### src/rtl/ps2_host_tx_if.sv
// Command/status bundle between a PS/2 command source and the host transmitter.
interface ps2_host_tx_if;
  logic [7:0] tx_data;
  logic       tx_valid;
  logic       tx_ready;
  logic       done;
  logic       ack_ok;
  logic       error;
  logic       rx_inhibit;

  modport master (
    output tx_data, tx_valid,
    input  tx_ready, done, ack_ok, error, rx_inhibit
  );

  modport slave (
    input  tx_data, tx_valid,
    output tx_ready, done, ack_ok, error, rx_inhibit
  );
endinterface

### src/rtl/ps2_host_tx.sv
// PS/2 host-to-device command transmitter: request-to-send, 8 data bits,
// odd parity, stop, then samples the device ack. Open-drain lines driven via oe.
module ps2_host_tx #(
  parameter int unsigned INHIBIT_CYCLES = 12000,
  parameter int unsigned FILTER_LEN     = 16,
  parameter int unsigned TIMEOUT_CYCLES = 2000000
) (
  input  logic             clk,
  input  logic             rst,
  ps2_host_tx_if.slave     bus,
  input  logic             PS2_clk_i,
  input  logic             PS2_data_i,
  output logic             PS2_clk_oe,
  output logic             PS2_data_oe
);

  localparam int unsigned InhW  = $clog2(INHIBIT_CYCLES + 1);
  localparam int unsigned FiltW = $clog2(FILTER_LEN + 1);
  localparam int unsigned ToW   = $clog2(TIMEOUT_CYCLES + 1);

  typedef enum logic [2:0] {
    StIdle,
    StInhibit,
    StReq,
    StAck,
    StWaitIdle
  } state_e;

  state_e state_q, state_d;

  logic             clk_meta_q, clk_sync_q, data_meta_q, data_sync_q;
  logic             clk_filt_q, fall_q;
  logic [FiltW-1:0] filt_cnt_q;

  logic [7:0]       shreg_q, shreg_d;
  logic             par_q, par_d;
  logic [3:0]       bitcnt_q, bitcnt_d;
  logic [InhW-1:0]  inh_cnt_q, inh_cnt_d;
  logic [ToW-1:0]   to_cnt_q, to_cnt_d;

  logic clk_oe_q, clk_oe_d;
  logic data_oe_q, data_oe_d;
  logic tx_ready_q, tx_ready_d;
  logic done_q, done_d;
  logic error_q, error_d;
  logic ack_ok_q, ack_ok_d;
  logic rx_inhibit_q, rx_inhibit_d;

  // Synchronize both lines; debounce the clock and flag filtered falling edges.
  always_ff @(posedge clk or posedge rst) begin
    if (rst) begin
      clk_meta_q  <= 1'b1;
      clk_sync_q  <= 1'b1;
      data_meta_q <= 1'b1;
      data_sync_q <= 1'b1;
      clk_filt_q  <= 1'b1;
      filt_cnt_q  <= '0;
      fall_q      <= 1'b0;
    end else begin
      clk_meta_q  <= PS2_clk_i;
      clk_sync_q  <= clk_meta_q;
      data_meta_q <= PS2_data_i;
      data_sync_q <= data_meta_q;
      fall_q      <= 1'b0;
      if (clk_sync_q == clk_filt_q) begin
        filt_cnt_q <= '0;
      end else if (filt_cnt_q == FiltW'(FILTER_LEN - 1)) begin
        // FILTER_LEN consecutive differing samples: accept the new level.
        clk_filt_q <= clk_sync_q;
        filt_cnt_q <= '0;
        fall_q     <= ~clk_sync_q;
      end else begin
        filt_cnt_q <= filt_cnt_q + FiltW'(1);
      end
    end
  end

  // Next-state, datapath and next-output decisions.
  always_comb begin
    state_d   = state_q;
    shreg_d   = shreg_q;
    par_d     = par_q;
    bitcnt_d  = bitcnt_q;
    inh_cnt_d = inh_cnt_q;
    to_cnt_d  = to_cnt_q;
    clk_oe_d  = 1'b0;
    data_oe_d = data_oe_q;
    ack_ok_d  = ack_ok_q;
    done_d    = 1'b0;
    error_d   = 1'b0;

    unique case (state_q)
      StIdle: begin
        data_oe_d = 1'b0;
        if (bus.tx_valid && tx_ready_q) begin
          shreg_d   = bus.tx_data;
          par_d     = ~^bus.tx_data;
          inh_cnt_d = '0;
          state_d   = StInhibit;
          clk_oe_d  = 1'b1;
          data_oe_d = (INHIBIT_CYCLES == 1);
        end
      end

      StInhibit: begin
        inh_cnt_d = inh_cnt_q + InhW'(1);
        if (inh_cnt_q == InhW'(INHIBIT_CYCLES - 1)) begin
          // Release the clock; data stays low as the start bit.
          state_d   = StReq;
          bitcnt_d  = '0;
          to_cnt_d  = '0;
          data_oe_d = 1'b1;
        end else begin
          clk_oe_d  = 1'b1;
          data_oe_d = (inh_cnt_d == InhW'(INHIBIT_CYCLES - 1));
        end
      end

      StReq, StAck, StWaitIdle: begin
        to_cnt_d = to_cnt_q + ToW'(1);
        if (to_cnt_q == ToW'(TIMEOUT_CYCLES - 1)) begin
          state_d   = StIdle;
          data_oe_d = 1'b0;
          ack_ok_d  = 1'b0;
          error_d   = 1'b1;
        end else if (state_q == StReq) begin
          if (fall_q) begin
            bitcnt_d = bitcnt_q + 4'd1;
            if (bitcnt_d <= 4'd8) begin
              data_oe_d = ~shreg_q[bitcnt_q[2:0]];
            end else if (bitcnt_d == 4'd9) begin
              data_oe_d = ~par_q;
            end else begin
              data_oe_d = 1'b0;
              state_d   = StAck;
            end
          end
        end else if (state_q == StAck) begin
          if (fall_q) begin
            bitcnt_d = bitcnt_q + 4'd1;
            ack_ok_d = ~data_sync_q;
            state_d  = StWaitIdle;
          end
        end else begin
          if (clk_sync_q && data_sync_q) begin
            done_d  = 1'b1;
            state_d = StIdle;
          end
        end
      end

      default: begin
        state_d   = StIdle;
        data_oe_d = 1'b0;
      end
    endcase

    // Ready is withheld during the done/error cycle so it returns the cycle after.
    tx_ready_d   = (state_d == StIdle) && !done_d && !error_d;
    rx_inhibit_d = (state_d != StIdle);
  end

  // State, datapath and registered outputs.
  always_ff @(posedge clk or posedge rst) begin
    if (rst) begin
      state_q      <= StIdle;
      shreg_q      <= '0;
      par_q        <= 1'b0;
      bitcnt_q     <= '0;
      inh_cnt_q    <= '0;
      to_cnt_q     <= '0;
      clk_oe_q     <= 1'b0;
      data_oe_q    <= 1'b0;
      tx_ready_q   <= 1'b1;
      done_q       <= 1'b0;
      error_q      <= 1'b0;
      ack_ok_q     <= 1'b0;
      rx_inhibit_q <= 1'b0;
    end else begin
      state_q      <= state_d;
      shreg_q      <= shreg_d;
      par_q        <= par_d;
      bitcnt_q     <= bitcnt_d;
      inh_cnt_q    <= inh_cnt_d;
      to_cnt_q     <= to_cnt_d;
      clk_oe_q     <= clk_oe_d;
      data_oe_q    <= data_oe_d;
      tx_ready_q   <= tx_ready_d;
      done_q       <= done_d;
      error_q      <= error_d;
      ack_ok_q     <= ack_ok_d;
      rx_inhibit_q <= rx_inhibit_d;
    end
  end

  assign PS2_clk_oe     = clk_oe_q;
  assign PS2_data_oe    = data_oe_q;
  assign bus.tx_ready   = tx_ready_q;
  assign bus.done       = done_q;
  assign bus.error      = error_q;
  assign bus.ack_ok     = ack_ok_q;
  assign bus.rx_inhibit = rx_inhibit_q;

endmodule
### src/flat_wrapper.sv
// flat-port wrapper written by rule: the top's interface ports become plain ports
module ps2_host_tx_flat 
#(
  parameter int unsigned INHIBIT_CYCLES = 12000,
  parameter int unsigned FILTER_LEN     = 16,
  parameter int unsigned TIMEOUT_CYCLES = 2000000
)
  (clk, rst, PS2_clk_i, PS2_data_i, PS2_clk_oe, PS2_data_oe, bus_tx_data, bus_tx_valid, bus_tx_ready, bus_done, bus_ack_ok, bus_error, bus_rx_inhibit);
  ps2_host_tx_if bus_i ();
  input  logic clk;
  input  logic rst;
  input  logic PS2_clk_i;
  input  logic PS2_data_i;
  output logic PS2_clk_oe;
  output logic PS2_data_oe;
  input wire logic [$bits(bus_i.tx_data)-1:0] bus_tx_data;
  input wire logic [$bits(bus_i.tx_valid)-1:0] bus_tx_valid;
  output wire logic [$bits(bus_i.tx_ready)-1:0] bus_tx_ready;
  output wire logic [$bits(bus_i.done)-1:0] bus_done;
  output wire logic [$bits(bus_i.ack_ok)-1:0] bus_ack_ok;
  output wire logic [$bits(bus_i.error)-1:0] bus_error;
  output wire logic [$bits(bus_i.rx_inhibit)-1:0] bus_rx_inhibit;
  assign bus_i.tx_data = bus_tx_data;
  assign bus_i.tx_valid = bus_tx_valid;
  assign bus_tx_ready = bus_i.tx_ready;
  assign bus_done = bus_i.done;
  assign bus_ack_ok = bus_i.ack_ok;
  assign bus_error = bus_i.error;
  assign bus_rx_inhibit = bus_i.rx_inhibit;
  ps2_host_tx #(.INHIBIT_CYCLES(INHIBIT_CYCLES), .FILTER_LEN(FILTER_LEN), .TIMEOUT_CYCLES(TIMEOUT_CYCLES)) u_core (.clk(clk), .rst(rst), .bus(bus_i), .PS2_clk_i(PS2_clk_i), .PS2_data_i(PS2_data_i), .PS2_clk_oe(PS2_clk_oe), .PS2_data_oe(PS2_data_oe));
endmodule
### config.mk
export PLATFORM = ihp-sg13g2
export DESIGN_NAME = ps2_host_tx_flat
export DESIGN_NICKNAME = d
export VERILOG_FILES = /design/src/rtl/ps2_host_tx_if.sv /design/src/rtl/ps2_host_tx.sv /design/src/flat_wrapper.sv
export SDC_FILE = /design/constraint.sdc
export NUM_CORES = 1
export LEC_CHECK = 0
export ABC_AREA = 1
export BUFFER_PORTS_ARGS = -buffer_cell sg13g2_buf_2
export CORE_MARGIN = 20
export CORE_UTILIZATION = 25
export DETAILED_ROUTE_END_ITERATION = 16
export GPL_TIMING_DRIVEN = 1
export PLACE_DENSITY = 0.48
export SLEW_MARGIN = 20
export SYNTH_ARGS = -nofsm -noshare
export SYNTH_HDL_FRONTEND = slang
export SYNTH_SLANG_ARGS = --single-unit
### constraint.sdc
create_clock -name clk -period 2.7 [get_ports clk]
set_input_delay 0.675 -clock clk [delete_from_list [all_inputs] [get_ports clk]]
set_output_delay 0.675 -clock clk [all_outputs]
set_load 0.02 [all_outputs]
==> implementation parameters, run 1 <==
Parameter                              Value

Run status
  Run status    complete, but fails checks
  Violated checks    max-fanout violations

Synthesis
  Synth top area share    0.5432
  Unique masters post-synth    22
  Number of warnings printed during yosys synthesis    1
  Multiplexer share of the synthesized area    0.01749
  Flip-flop and latch count after synthesis    69
  Xor/xnor share of the synthesized area    0.03032
  Summed instance area of the synthesized netlist    6223 sq um
  Yosys top cell by area    dfrbpq_1
  Main area contributors after synthesis    dfrbpq_1 54%, nand2_1 8.7%, o21ai_1 6.7%, inv_1 6.5%, nand3_1 4.8%
  Synthesized net count    428
  Combinational family with the most area after synthesis    simple AND/OR/NAND/NOR gates
  Fraction of the mapped netlist area in simple logic gates    0.2382
  Most common cell in the synthesized netlist    nand2_1
  Compound-gate portion of the synthesized area    0.09911
  Most instantiated cells after synthesis    75 x nand2_1, 74 x inv_1, 69 x dfrbpq_1
  Post-Syn Instances    415
  Post-Syn Area per Cell    15.00 sq um
  Portion of the post-synthesis area used by sequential elements    0.5432
  Most used flip-flop cell after synthesis    dfrbpq_1

Floorplanning
  Area enclosed by the die boundary    39,120 sq um
  Cell Rows    41
  Number of tapcells    0
  Starting density of the core    0.2551
  Boundary pin count    20
  Core area    24,400 sq um
  Width of the die    197.8 microns
  Die H    197.8 microns

Global route
  Aggregate global routing overflow    0
  Global Route Usage Sum    0.03710
  Antenna violations before repair    0
  Vias in the first global route    2,943
  Wire length of the first global-routing pass    16,650 microns
  Largest net degree at the start of global routing    17

Drt
  Vias after detailed routing    2,724
  Number of optimization iterations in the first detailed-route pass    4
  Post-detailed-route DRC marker count    0
  Final ANT Viol Nets    0
  Routed wire per std cell    20.86 microns
  Average via count per standard cell    5.723
  Drt first-iter violations    39
  WL final    9929 microns

Power
  Maximum vdd drop    0.003787 V
  Leakage power    1096 nW
  Overall power after layout    3.170 mW
  Power density over cell area    433.8 nW/um^2

Placement
  Routability congestion estimate    0.4725
  Cell total after placement    448
  Count of input and output buffers    19
  DP HPWL    7604 microns

Clock tree
  Clock buffers created by TritonCTS    17
  CTS hold repair buffers    0
  Clock Pin Slew Worst Setup and Hold Paths    0.03 ns
  CTS sink cnt    69
  Number of gates resized after CTS    0
  Maximum buffer depth of the clock tree    2
  Clock tree root buffer cell    buf_8
  TritonCTS clock tree    done
  Post-CTS Repair Setup Buffers    0
  Source-to-sink clock delay at the later pin of the worst-skew pair    0.30 ns
  H-Tree Depth    4

STA
  Timing-limited maximum frequency    539.7 MHz
  Max-fanout violation count    1
  Final critical delay including setup and external delays    1.853 ns
  Setup-violating endpoint count in the final report    0
  Transition time at the pin with the least slew margin    0.5248 ns
  Worst-case clock skew    0.009290 ns
  Setup TNS    0 ns
  Slew headroom    0.7907
  Setup repair after global routing missed its margin    false
  Final period util    0.6862
  Worst-case hold slack    0.1931 ns
  Final Max Slew Viols    0
  Final Hold Fails    0

Worst setup path
  Maximum fanout encountered on the critical timing path    5
  Required time at the endpoint of the critical path    2.88 ns
  Startpoint type of the worst setup path    flip-flop
  Critical path class    flip-flop to flip-flop
  Worst endpoint data arrival time    2.03 ns
  Critical Path End Type    flip-flop

Run
  Max-cap violations    0

Layout
  Final antenna diode count    0
  Share of final-layout standard cells stronger than drive strength 1    0.09034
  Number of standard cells in the layout, taps in and fillers out    476
  Filler Cells Inserted    1,666
  Total number of nets in the final design    480
  Growth of design area from synthesis to finish    17.43%

Min path
  Worst min-delay path category    flip-flop to flip-flop
## placed cells by master, fill, tap and decap left out
cell type	instances
mux2_1	6
and3_1	1
nor3_2	4
buf_1	18
xnor2_1	11
buf_2	20
nand2b_1	3
nor2b_1	4
nand4_1	8
o21ai_1	46
nand3_1	33
a22oi_1	3
inv_2	1
dfrbpq_1	69
inv_1	85
nor2_1	38
buf_8	1
buf_16	16
nor4_1	3
xor2_1	2
nor2_2	1
nand2_1	75
nor3_1	10
a21oi_1	17
a21o_1	1
## cells by family (layout without fill, tap and decap cells)
group           after synthesis  in the layout
compound gates               67             67
xor+xnor                     13             13
buf+inv                      80            141
flops                        69             69
mux                           6              6
simple gates                180            180
## sequential cells by signal, summed over array words and instances, names as in the netlist, 3 cells and up
name               count
u_core.state_q         3
u_core.bitcnt_q        4
u_core.to_cnt_q       21
u_core.shreg_q         8
u_core.inh_cnt_q      14
u_core.filt_cnt_q      5
## metal layers
metal / vias up / wire length [microns] / share of wire / global-route usage
Metal2: 1207 / 5272 / 0.53 / 0.09040
Metal4: 2 / 76 / 0.0077 / 0
Metal5: - / 18 / 0.0018 / 0
Metal3: 10 / 4563 / 0.46 / 0.06119
Metal1: 1505 / - / - / -
## worst max-delay path, cell delays in order (launching register included)
cell,delay [ns]
dfrbpq_1,0.21
nand3_1,0.17
nor3_2,0.13
nand4_1,0.23
nor3_2,0.17
nand3_1,0.18
nor2_2,0.09
nand3_1,0.15
nor3_2,0.13
nand3_1,0.12
nand2_1,0.06
nand2_1,0.06
nand2_1,0.03
## metrics by stage
stage | worst slack [ns] | instance area, sq um | util
3_3_place_gp | 0.8953 | 6499 | 0.2664
4_1_cts | 0.8498 | 7308 | 0.2995
6_report | 0.8473 | 7308 | 0.2995
3_5_place_dp | 0.8516 | 6499 | 0.2664
2_1_floorplan | 0.6128 | 6223 | -
5_1_grt | 0.6073 | 7308 | 0.2995
## power breakdown
| part | switching (mW) | internal (mW) |
|---|---|---|
| logic | 0.143 | 0.110 |
| registers | 0.0606 | 1.59 |
| clock network | 0.365 | 0.897 |
## path summary, 6_finish.rpt
path | startpoint | end | slack [ns] | cells past startpoint
max | u_core.to_cnt_q[0] | u_core.to_cnt_q[19] | 0.85 | 12
min | u_core.data_meta_q | u_core.data_sync_q | 0.19 | 0
max reg2reg | u_core.to_cnt_q[0] | u_core.to_cnt_q[19] | 0.85 | 12
min reg2reg | u_core.data_meta_q | u_core.data_sync_q | 0.19 | 0
max in group asynchronous | rst | u_core.bus.done | 1.41 | 5
min in group asynchronous | rst | u_core.data_meta_q | 0.72 | 2
## layout make-up
cell class / instances / area (sq um) / share of cell area
Multi-Input combinational cell: 266 / 2397 / 0.3280
Clock inverter: 11 / 59.88 / 0.008193
Inverter: 75 / 410.1 / 0.05611
Timing Repair Buffer: 38 / 312.1 / 0.04270
Clock buffer: 17 / 749.3 / 0.1025
Sequential cell: 69 / 3380 / 0.4625
Note: power is estimated with default switching activity, not from simulation.
==> run 2: changes to the inputs <==
--- a/config.mk
+++ b/config.mk
@@ -11,7 +11,7 @@
 export CORE_UTILIZATION = 25
 export DETAILED_ROUTE_END_ITERATION = 16
 export GPL_TIMING_DRIVEN = 1
-export PLACE_DENSITY = 0.48
+export PLACE_DENSITY = 0.49
 export SLEW_MARGIN = 20
 export SYNTH_ARGS = -nofsm -noshare
 export SYNTH_HDL_FRONTEND = slang
==> constraint.sdc (replaced) <==
create_clock -name clk -period 1.5 [get_ports clk]
set_input_delay 0.375 -clock clk [delete_from_list [all_inputs] [get_ports clk]]
set_output_delay 0.375 -clock clk [all_outputs]
set_load 0.02 [all_outputs]
==> run 2 against run 1 <==
The run ends with max-fanout violations, negative setup slack unresolved; global-route usage grew 0.22 points; fmax grew 16%; setup slack lost 0.94 ns; power grew 83%; clock-buffer cell count grew 4; register-to-register slack lost 0.94 ns; clock power grew 84%; utilization grew 2.1 points; routed wire length grew 9.1%; largest cell class unchanged.
==> implementation parameters, run 2 (same netlist as run 1, synthesis figures left out) <==
Parameter                              Value

Run status
  Run status    complete, but fails checks
  Violated checks    max-fanout violations, negative setup slack

Worst setup path
  Slowest cell on crit path    dfrbpq_1
  Largest stage delay on the critical path    0.18 ns (-0.05 ns)
  Startpoint type of the worst setup path    flip-flop
  Maximum fanout encountered on the critical timing path    4 (-1)
  Crit path cell chain    nand3_1 > nor3_2 > nand4_1 > nor3_2 > nand4_1 > nor3_2 > nand4_1 > buf_2 > nor3_1 > nor2b_1 > nor2_1
  Source of the worst register-to-register timing path    u_core.to_cnt_q[2]
  Setup crit start    u_core.to_cnt_q[2]
  Worst endpoint data arrival time    1.77 ns (-0.26 ns)
  Critical path class    flip-flop to flip-flop
  Required time at the endpoint of the critical path    1.68 ns (-1.20 ns)
  Critical Path End Type    flip-flop

Drt
  Average via count per standard cell    5.574 (-2.6%)
  Number of optimization iterations in the first detailed-route pass    4 (unchanged)
  Highest metal used    Metal4
  Drt first-iter violations    89 (+130%)
  Vias after detailed routing    2,960 (+8.7%)
  Routed wire per std cell    20.41 microns (-2.2%)
  Metal2 routed wirelength after detailed routing    5867 microns (+11%)
  Final ANT Viol Nets    0 (unchanged)
  DR WL Metal4    91 microns (+20%)
  WL final    10,840 microns (+9.1%)
  Length of routed Metal3 wiring    4878 microns (+6.9%)
  Post-detailed-route DRC marker count    0 (unchanged)

Global route
  Wire length of the first global-routing pass    17,490 microns (+5.1%)
  Antenna violations before repair    0 (unchanged)
  Largest net degree at the start of global routing    17 (unchanged)
  Vias in the first global route    2,990 (+1.6%)
  Aggregate global routing overflow    0 (unchanged)
  Global Route Usage Sum    0.03929 (+0.002197)

Placement
  DP Area    6762 sq um (+4.0%)
  Count of input and output buffers    19 (unchanged)
  DP HPWL    7957 microns (+4.6%)
  Cell total after placement    480 (+7.1%)
  Pre-CTS worst setup slack    -0.02467 ns (-0.8763 ns)
  Routability congestion estimate    0.4754 (+0.61%)

Layout
  Regs by FF count    u_core.to_cnt_q x21, u_core.inh_cnt_q x14, u_core.shreg_q x8
  Flip-flop count of the largest register after layout    21 (unchanged)
  Number of standard cells in the layout, taps in and fillers out    531 (+12%)
  Most common cell after layout, fill and taps aside    inv_1
  Share of final-layout standard cells stronger than drive strength 1    0.1412 (+0.05091)
  Final antenna diode count    0 (unchanged)
  Final instance area    7816 sq um (+7.0%)
  Footprint of the flip-flops and latches    3382 sq um (about the same)
  Largest register by flop count    u_core.to_cnt_q
  Filler Cells Inserted    1,644 (-1.3%)
  Growth of design area from synthesis to finish    25.60%
  Multi-input gate area in the final layout    2469 sq um (+3.0%)
  Total number of nets in the final design    531 (+11%)
  Most frequent cells in the layout    82 x inv_1, 68 x dfrbpq_1, 65 x nand2_1

STA
  Final critical delay including setup and external delays    1.595 ns (-0.2581 ns)
  Slew headroom    0.9070 (+0.1163)
  Worst-case clock skew    0.01445 ns (+0.005160 ns)
  Setup-violating endpoint count in the final report    5 (+5)
  Worst-case hold slack    0.1846 ns (-0.008502 ns)
  Final Max Slew Viols    0 (unchanged)
  Max-fanout violation count    1 (unchanged)
  Timing-limited maximum frequency    627.1 MHz (+16%)
  Final worst slack    -0.09461 ns (-0.9419 ns)
  Final Hold Fails    0 (unchanged)
  Final period util    1.063 (+0.3769)
  Setup repair after global routing missed its margin    true
  Transition time at the pin with the least slew margin    0.2333 ns (-0.2915 ns)

Min path
  Worst min-delay path category    input port to flip-flop
  Worst Hold Launch    PS2_clk_i

Power
  Power density over cell area    741.0 nW/um^2 (+71%)
  Maximum vdd drop    0.005490 V (+45%)
  Leakage power    1072 nW (-2.2%)
  Overall power after layout    5.792 mW (+83%)

Clock tree
  CTS hold repair buffers    0 (unchanged)
  Maximum buffer depth of the clock tree    2 (unchanged)
  H-Tree Depth    4 (unchanged)
  CTS sink cnt    69 (unchanged)
  Source-to-sink clock delay at the later pin of the worst-skew pair    0.30 ns (about the same)
  Clock Pin Slew Worst Setup and Hold Paths    0.03 ns (about the same)
  TritonCTS clock tree    done
  Clock tree root buffer cell    buf_8
  Clock buffers created by TritonCTS    17 (unchanged)

Floorplanning
  Width of the die    197.8 microns (unchanged)
  Area enclosed by the die boundary    39,120 sq um (unchanged)
  Boundary pin count    20 (unchanged)
  Number of tapcells    0 (unchanged)
  Starting density of the core    0.2551 (unchanged)
  Cell Rows    41 (unchanged)
  Die H    197.8 microns (unchanged)
  Core area    24,400 sq um (unchanged)

Run
  Max-cap violations    0 (unchanged)
[run 2: layer usage]
layer   track usage  up-vias
Metal2      0.09976     1315
Metal1            -     1625
Metal5            0        -
Metal3      0.06172       20
Metal4            0        0
[run 2: where the power goes]
| group | total [mW] | switching (mW) | internal [mW] |
|---|---|---|---|
| clock | 2.32 | 0.670 | 1.65 |
| sequential | 2.97 | 0.106 | 2.87 |
| combinational | 0.501 | 0.278 | 0.223 |
| total | 5.79 | 1.05 | 4.74 |
[run 2: area by class of cell]
type / count / area share
clock inverters: 11 / 0.007660
repair buffers: 89 / 0.09099
multi-input cells: 266 / 0.3159
inverters: 75 / 0.05316
clock buffers: 21 / 0.09958
flip-flops and latches: 69 / 0.4327
[run 2: stage by stage]
stage,utilization,TNS [ns]
after floorplan,-,-0.2422
after global placement,0.2771,0
after detailed placement,0.2771,-0.02741
after CTS,0.3152,-0.05563
after global routing,0.3203,-1.195
final,0.3203,-0.2643
[run 2: timing repair]
item                                    in CTS  in global routing
gates resized for setup                      1                 21
endpoints found under the setup margin       3                 30
pin swaps                                    0                  6
setup buffers                               12                 10
[run 2: final timing paths]
| check | depth (start not counted) | to | slack (ns) |
|---|---|---|---|
| setup reg to reg | 11 | u_core.to_cnt_q[20] | -0.09 |
| max in group asynchronous | 4 | u_core.inh_cnt_q[0] | 0.76 |
| setup / recovery | 11 | u_core.to_cnt_q[20] | -0.09 |
| hold / removal | 2 | u_core.clk_meta_q | 0.18 |
| hold reg to reg | 0 | u_core.data_sync_q | 0.19 |
| min in group asynchronous | 3 | u_core.bus.ack_ok | 0.41 |
[run 2: critical path: cells and delay by family, from the launching register on]
kind	cells	cell delay [ns]
DFF	1	0.18
and+or+nand+nor	10	1.17
buffers and inverters	1	0.12
==> run 3: changes to the inputs <==
--- a/config.mk
+++ b/config.mk
@@ -5,7 +5,6 @@
 export SDC_FILE = /design/constraint.sdc
 export NUM_CORES = 1
 export LEC_CHECK = 0
-export ABC_AREA = 1
 export BUFFER_PORTS_ARGS = -buffer_cell sg13g2_buf_2
 export CORE_MARGIN = 20
 export CORE_UTILIZATION = 25
==> constraint.sdc (replaced) <==
create_clock -name clk -period 1.5 [get_ports clk]
set_input_delay 0.375 -clock clk [delete_from_list [all_inputs] [get_ports clk]]
set_output_delay 0.375 -clock clk [all_outputs]
set_load 0.05 [all_outputs]
==> run 3 against run 2 <==
The flow finishes with violations (max-fanout violations); synthesized cell count is 6.5% lower; non-clock buffer count shrank 21; global-route usage up 0.15 points; register-to-register slack gained 0.24 ns; clock skew fell by 0.0032 ns; routed wire length rose by 5.6%; power is 17% lower; first-iteration DRC count grew 42%; sequential share of layout area is 0.83 points higher; fmax increased by 18%; highest routed layer unchanged.
==> implementation parameters, run 3 <==
Parameter                              Value

Layout
  Share of final-layout standard cells stronger than drive strength 1    0.1052 (-0.03609)
  Largest register by flop count    u_core.to_cnt_q
  Final antenna diode count    0 (unchanged)
  Most common cell after layout, fill and taps aside    o21ai_1
  Final instance area    7666 sq um (-1.9%)
  Most frequent cells in the layout    72 x o21ai_1, 69 x dfrbpq_1, 42 x buf_1
  Flip-flop count of the largest register after layout    21 (unchanged)
  Total number of nets in the final design    470 (-11%)
  Regs by FF count    u_core.to_cnt_q x21, u_core.inh_cnt_q x14, u_core.shreg_q x8
  Growth of design area from synthesis to finish    18.48%

Global route
  Wire length of the first global-routing pass    18,710 microns (+7.0%)
  Metal3 Resource Use GR    0.06910 (+0.007374)
  Fraction of Metal4 tracks used by global routing    0 (unchanged)
  Vias in the first global route    2,992 (+0.067%)
  Metal2 Usage GRT    0.09694 (-0.002818)
  Top Usage Layer GRT    Metal2
  Largest net degree at the start of global routing    17 (unchanged)
  Antenna violations before repair    0 (unchanged)
  Global Route Usage Sum    0.04080 (+0.001508)
  Aggregate global routing overflow    0 (unchanged)

Synthesis
  Post-Syn Area per Cell    16.68 sq um (+11%)
  Most used flip-flop cell after synthesis    dfrbpq_1
  Compound-gate portion of the synthesized area    0.1567 (+0.05763)
  Flip-flop and latch count after synthesis    69 (unchanged)
  Post-Syn Instances    388 (-6.5%)
  Number of warnings printed during yosys synthesis    1 (unchanged)
  Multiplexer share of the synthesized area    0.03646 (+0.01896)
  Fraction of the mapped netlist area in simple logic gates    0.2089 (-0.02928)
  Synthesized net count    401 (-6.3%)
  Summed instance area of the synthesized netlist    6470 sq um (+4.0%)
  Xor/xnor share of the synthesized area    0.03590 (+0.005574)
  Unique masters post-synth    28 (+27%)
  Combinational family with the most area after synthesis    simple AND/OR/NAND/NOR gates
  Portion of the post-synthesis area used by sequential elements    0.5224 (-0.02072)
  Most instantiated cells after synthesis    72 x o21ai_1, 69 x dfrbpq_1, 27 x nand2_1, 27 x nor2_1, 25 x a21oi_1
  Most common cell in the synthesized netlist    o21ai_1
  Synth top area share    0.5224 (-0.02072)
  Main area contributors after synthesis    dfrbpq_1 52%, o21ai_1 10%, mux2_1 3.6%, a21oi_1 3.5%, nand3_1 3.4%
  Yosys top cell by area    dfrbpq_1

STA
  Setup repair after global routing missed its margin    false
  Final critical delay including setup and external delays    1.355 ns (-0.2396 ns)
  Timing-limited maximum frequency    738.0 MHz (+18%)
  Setup TNS    0 ns (+0.2643 ns)
  Max-fanout violation count    1 (unchanged)
  Worst-case hold slack    0.1875 ns (+0.002919 ns)
  Worst-case clock skew    0.01129 ns (-0.003159 ns)
  Final Max Slew Viols    0 (unchanged)
  Slew headroom    0.8834 (-0.02356)
  Transition time at the pin with the least slew margin    0.2924 ns (+0.05908 ns)
  Setup-violating endpoint count in the final report    0 (-5)
  Final Hold Fails    0 (unchanged)
  Final worst slack    0.1449 ns (+0.2396 ns)
  Final period util    0.9034 (-0.1597)

Drt
  Drt first-iter violations    126 (+42%)
  Average via count per standard cell    6.270 (+12%)
  Routed wire per std cell    24.55 microns (+20%)
  WL final    11,440 microns (+5.6%)
  Post-detailed-route DRC marker count    0 (unchanged)
  Final ANT Viol Nets    0 (unchanged)
  Vias after detailed routing    2,922 (-1.3%)
  Number of optimization iterations in the first detailed-route pass    4 (unchanged)

Clock tree
  Clock buffers created by TritonCTS    17 (unchanged)
  H-Tree Depth    4 (unchanged)
  CTS hold repair buffers    0 (unchanged)
  Clock Pin Slew Worst Setup and Hold Paths    0.03 ns (about the same)
  CTS sink cnt    69 (unchanged)
  TritonCTS clock tree    done
  Clock tree root buffer cell    buf_8
  Source-to-sink clock delay at the later pin of the worst-skew pair    0.30 ns (about the same)
  Maximum buffer depth of the clock tree    2 (unchanged)

Worst setup path
  R2R Path End    u_core.bitcnt_q[1]
  Critical path destination    u_core.bitcnt_q[1]
  Worst endpoint data arrival time    1.54 ns (-0.23 ns)
  Maximum fanout encountered on the critical timing path    6 (+2)
  Setup crit start    u_core.to_cnt_q[1]
  Critical path class    flip-flop to flip-flop
  Critical Path End Type    flip-flop
  Source of the worst register-to-register timing path    u_core.to_cnt_q[1]
  Required time at the endpoint of the critical path    1.68 ns (about the same)
  Path depth of the worst reg2reg path    6 (-5)
  Startpoint type of the worst setup path    flip-flop
  Reg-to-reg slack, setup    0.14 ns (+0.24 ns)

Floorplanning
  Die H    200.9 microns (+1.6%)
  Boundary pin count    20 (unchanged)
  Starting density of the core    0.2604 (+0.005349)
  Core area    24,850 sq um (+1.8%)
  Number of tapcells    0 (unchanged)
  Width of the die    200.9 microns (+1.6%)
  Area enclosed by the die boundary    40,350 sq um (+3.2%)
  Cell Rows    41 (unchanged)

Run status
  Violated checks    max-fanout violations
  Run status    complete, but fails checks

Placement
  Routability congestion estimate    0.4750 (about the same)
  DP Area    6848 sq um (+1.3%)
  Pre-CTS worst setup slack    0.09569 ns (+0.1204 ns)
  Count of input and output buffers    19 (unchanged)
  DP HPWL    8426 microns (+5.9%)

Power
  Net switching power    0.7061 mW (-33%)
  Leakage power    1114 nW (+3.9%)
  Power share of the combinational group    0.016 (-0.071)
  Maximum vdd drop    0.006827 V (+24%)
  Clock network power share    0.474 (+0.074)
  Switching portion of total power    0.1471 (-0.03489)
  Reg power frac    0.511 (-0.002)
  Power density over cell area    626.1 nW/um^2 (-16%)
  Internal Pwr Total    4.092 mW (-14%)

Run
  Max-cap violations    0 (unchanged)

Min path
  Worst min-delay path category    input port to flip-flop
run 3: cell types whose count changed after synthesis, sizes merged, moves of 9 or more:
| cell | delta |
|---|---|
| nor2 | -11 |
| and2 | +9 |
| o21ai | +26 |
| nand3 | -9 |
| nand2 | -48 |
| inv | -61 |
| buf | +13 |
run 3: worst min-delay path by stage:
| stage | startpoint | end | cells past startpoint |
|---|---|---|---|
| after global placement | u_core.clk_meta_q | u_core.clk_sync_q | 0 |
| after global routing | PS2_clk_i | u_core.clk_meta_q | 2 |
| after floorplan | u_core.clk_meta_q | u_core.clk_sync_q | 0 |
| after detailed placement | u_core.clk_meta_q | u_core.clk_sync_q | 0 |
| after CTS | PS2_clk_i | u_core.clk_meta_q | 2 |
| final | PS2_clk_i | u_core.clk_meta_q | 2 |
run 3: cells by family (layout without fill, tap and decap cells):
logic type / Yosys count / in the layout
and+or+nand+nor: 150 / 150
AOI/OAI and AO/OA: 108 / 108
DFF: 69 / 69
buffers and inverters: 32 / 110
xor gates and xnor gates: 16 / 16
muxes: 13 / 13
run 3: metrics by stage:
stage	power (mW)	cells	utilization
after global routing	4.940	466	0.3085
after floorplan	2.513	388	-
after global placement	2.546	438	0.2756
final	4.799	466	0.3085
after detailed placement	2.548	438	0.2756
after CTS	4.843	466	0.3082
run 3: timing repair:
action | in CTS | in global routing
gates resized for setup | 0 | 2
setup endpoints to repair | 0 | 2
setup buffers | 0 | 0
endpoints found under the hold margin | 0 | 0
run 3: power by group through the flow:
stage | sequential, mW | combinational, mW | clock [mW]
after global placement | 2.47 | 0.0750 | 0
after CTS | 2.45 | 0.0762 | 2.32
after global routing | 2.45 | 0.0830 | 2.41
after floorplan | 2.47 | 0.0423 | 0
after detailed placement | 2.47 | 0.0761 | 0
final | 2.45 | 0.0746 | 2.27
run 3: area by class of cell:
type	instances	area [sq um]
Fill cell	1662	17180
Sequential cell	69	3380
Multi-Input combinational cell	287	2843
Clock buffer	17	749.3
Timing Repair Buffer	68	555.2
Inverter	14	78.02
Clock inverter	11	59.88
run 3: routing by layer:
layer / share of wire / wire length [microns]
Metal5: 0 / 0
Metal4: 0.015 / 169
Metal3: 0.47 / 5357
Metal2: 0.52 / 5914
run 3: critical path, stage by stage, from the launching register on:
cell and delay [ns]:
dfrbpq_1 0.23, and4_2 0.22, nand4_1 0.20, or3_1 0.27, a21oi_2 0.13, or2_1 0.10
a21o_1 0.09
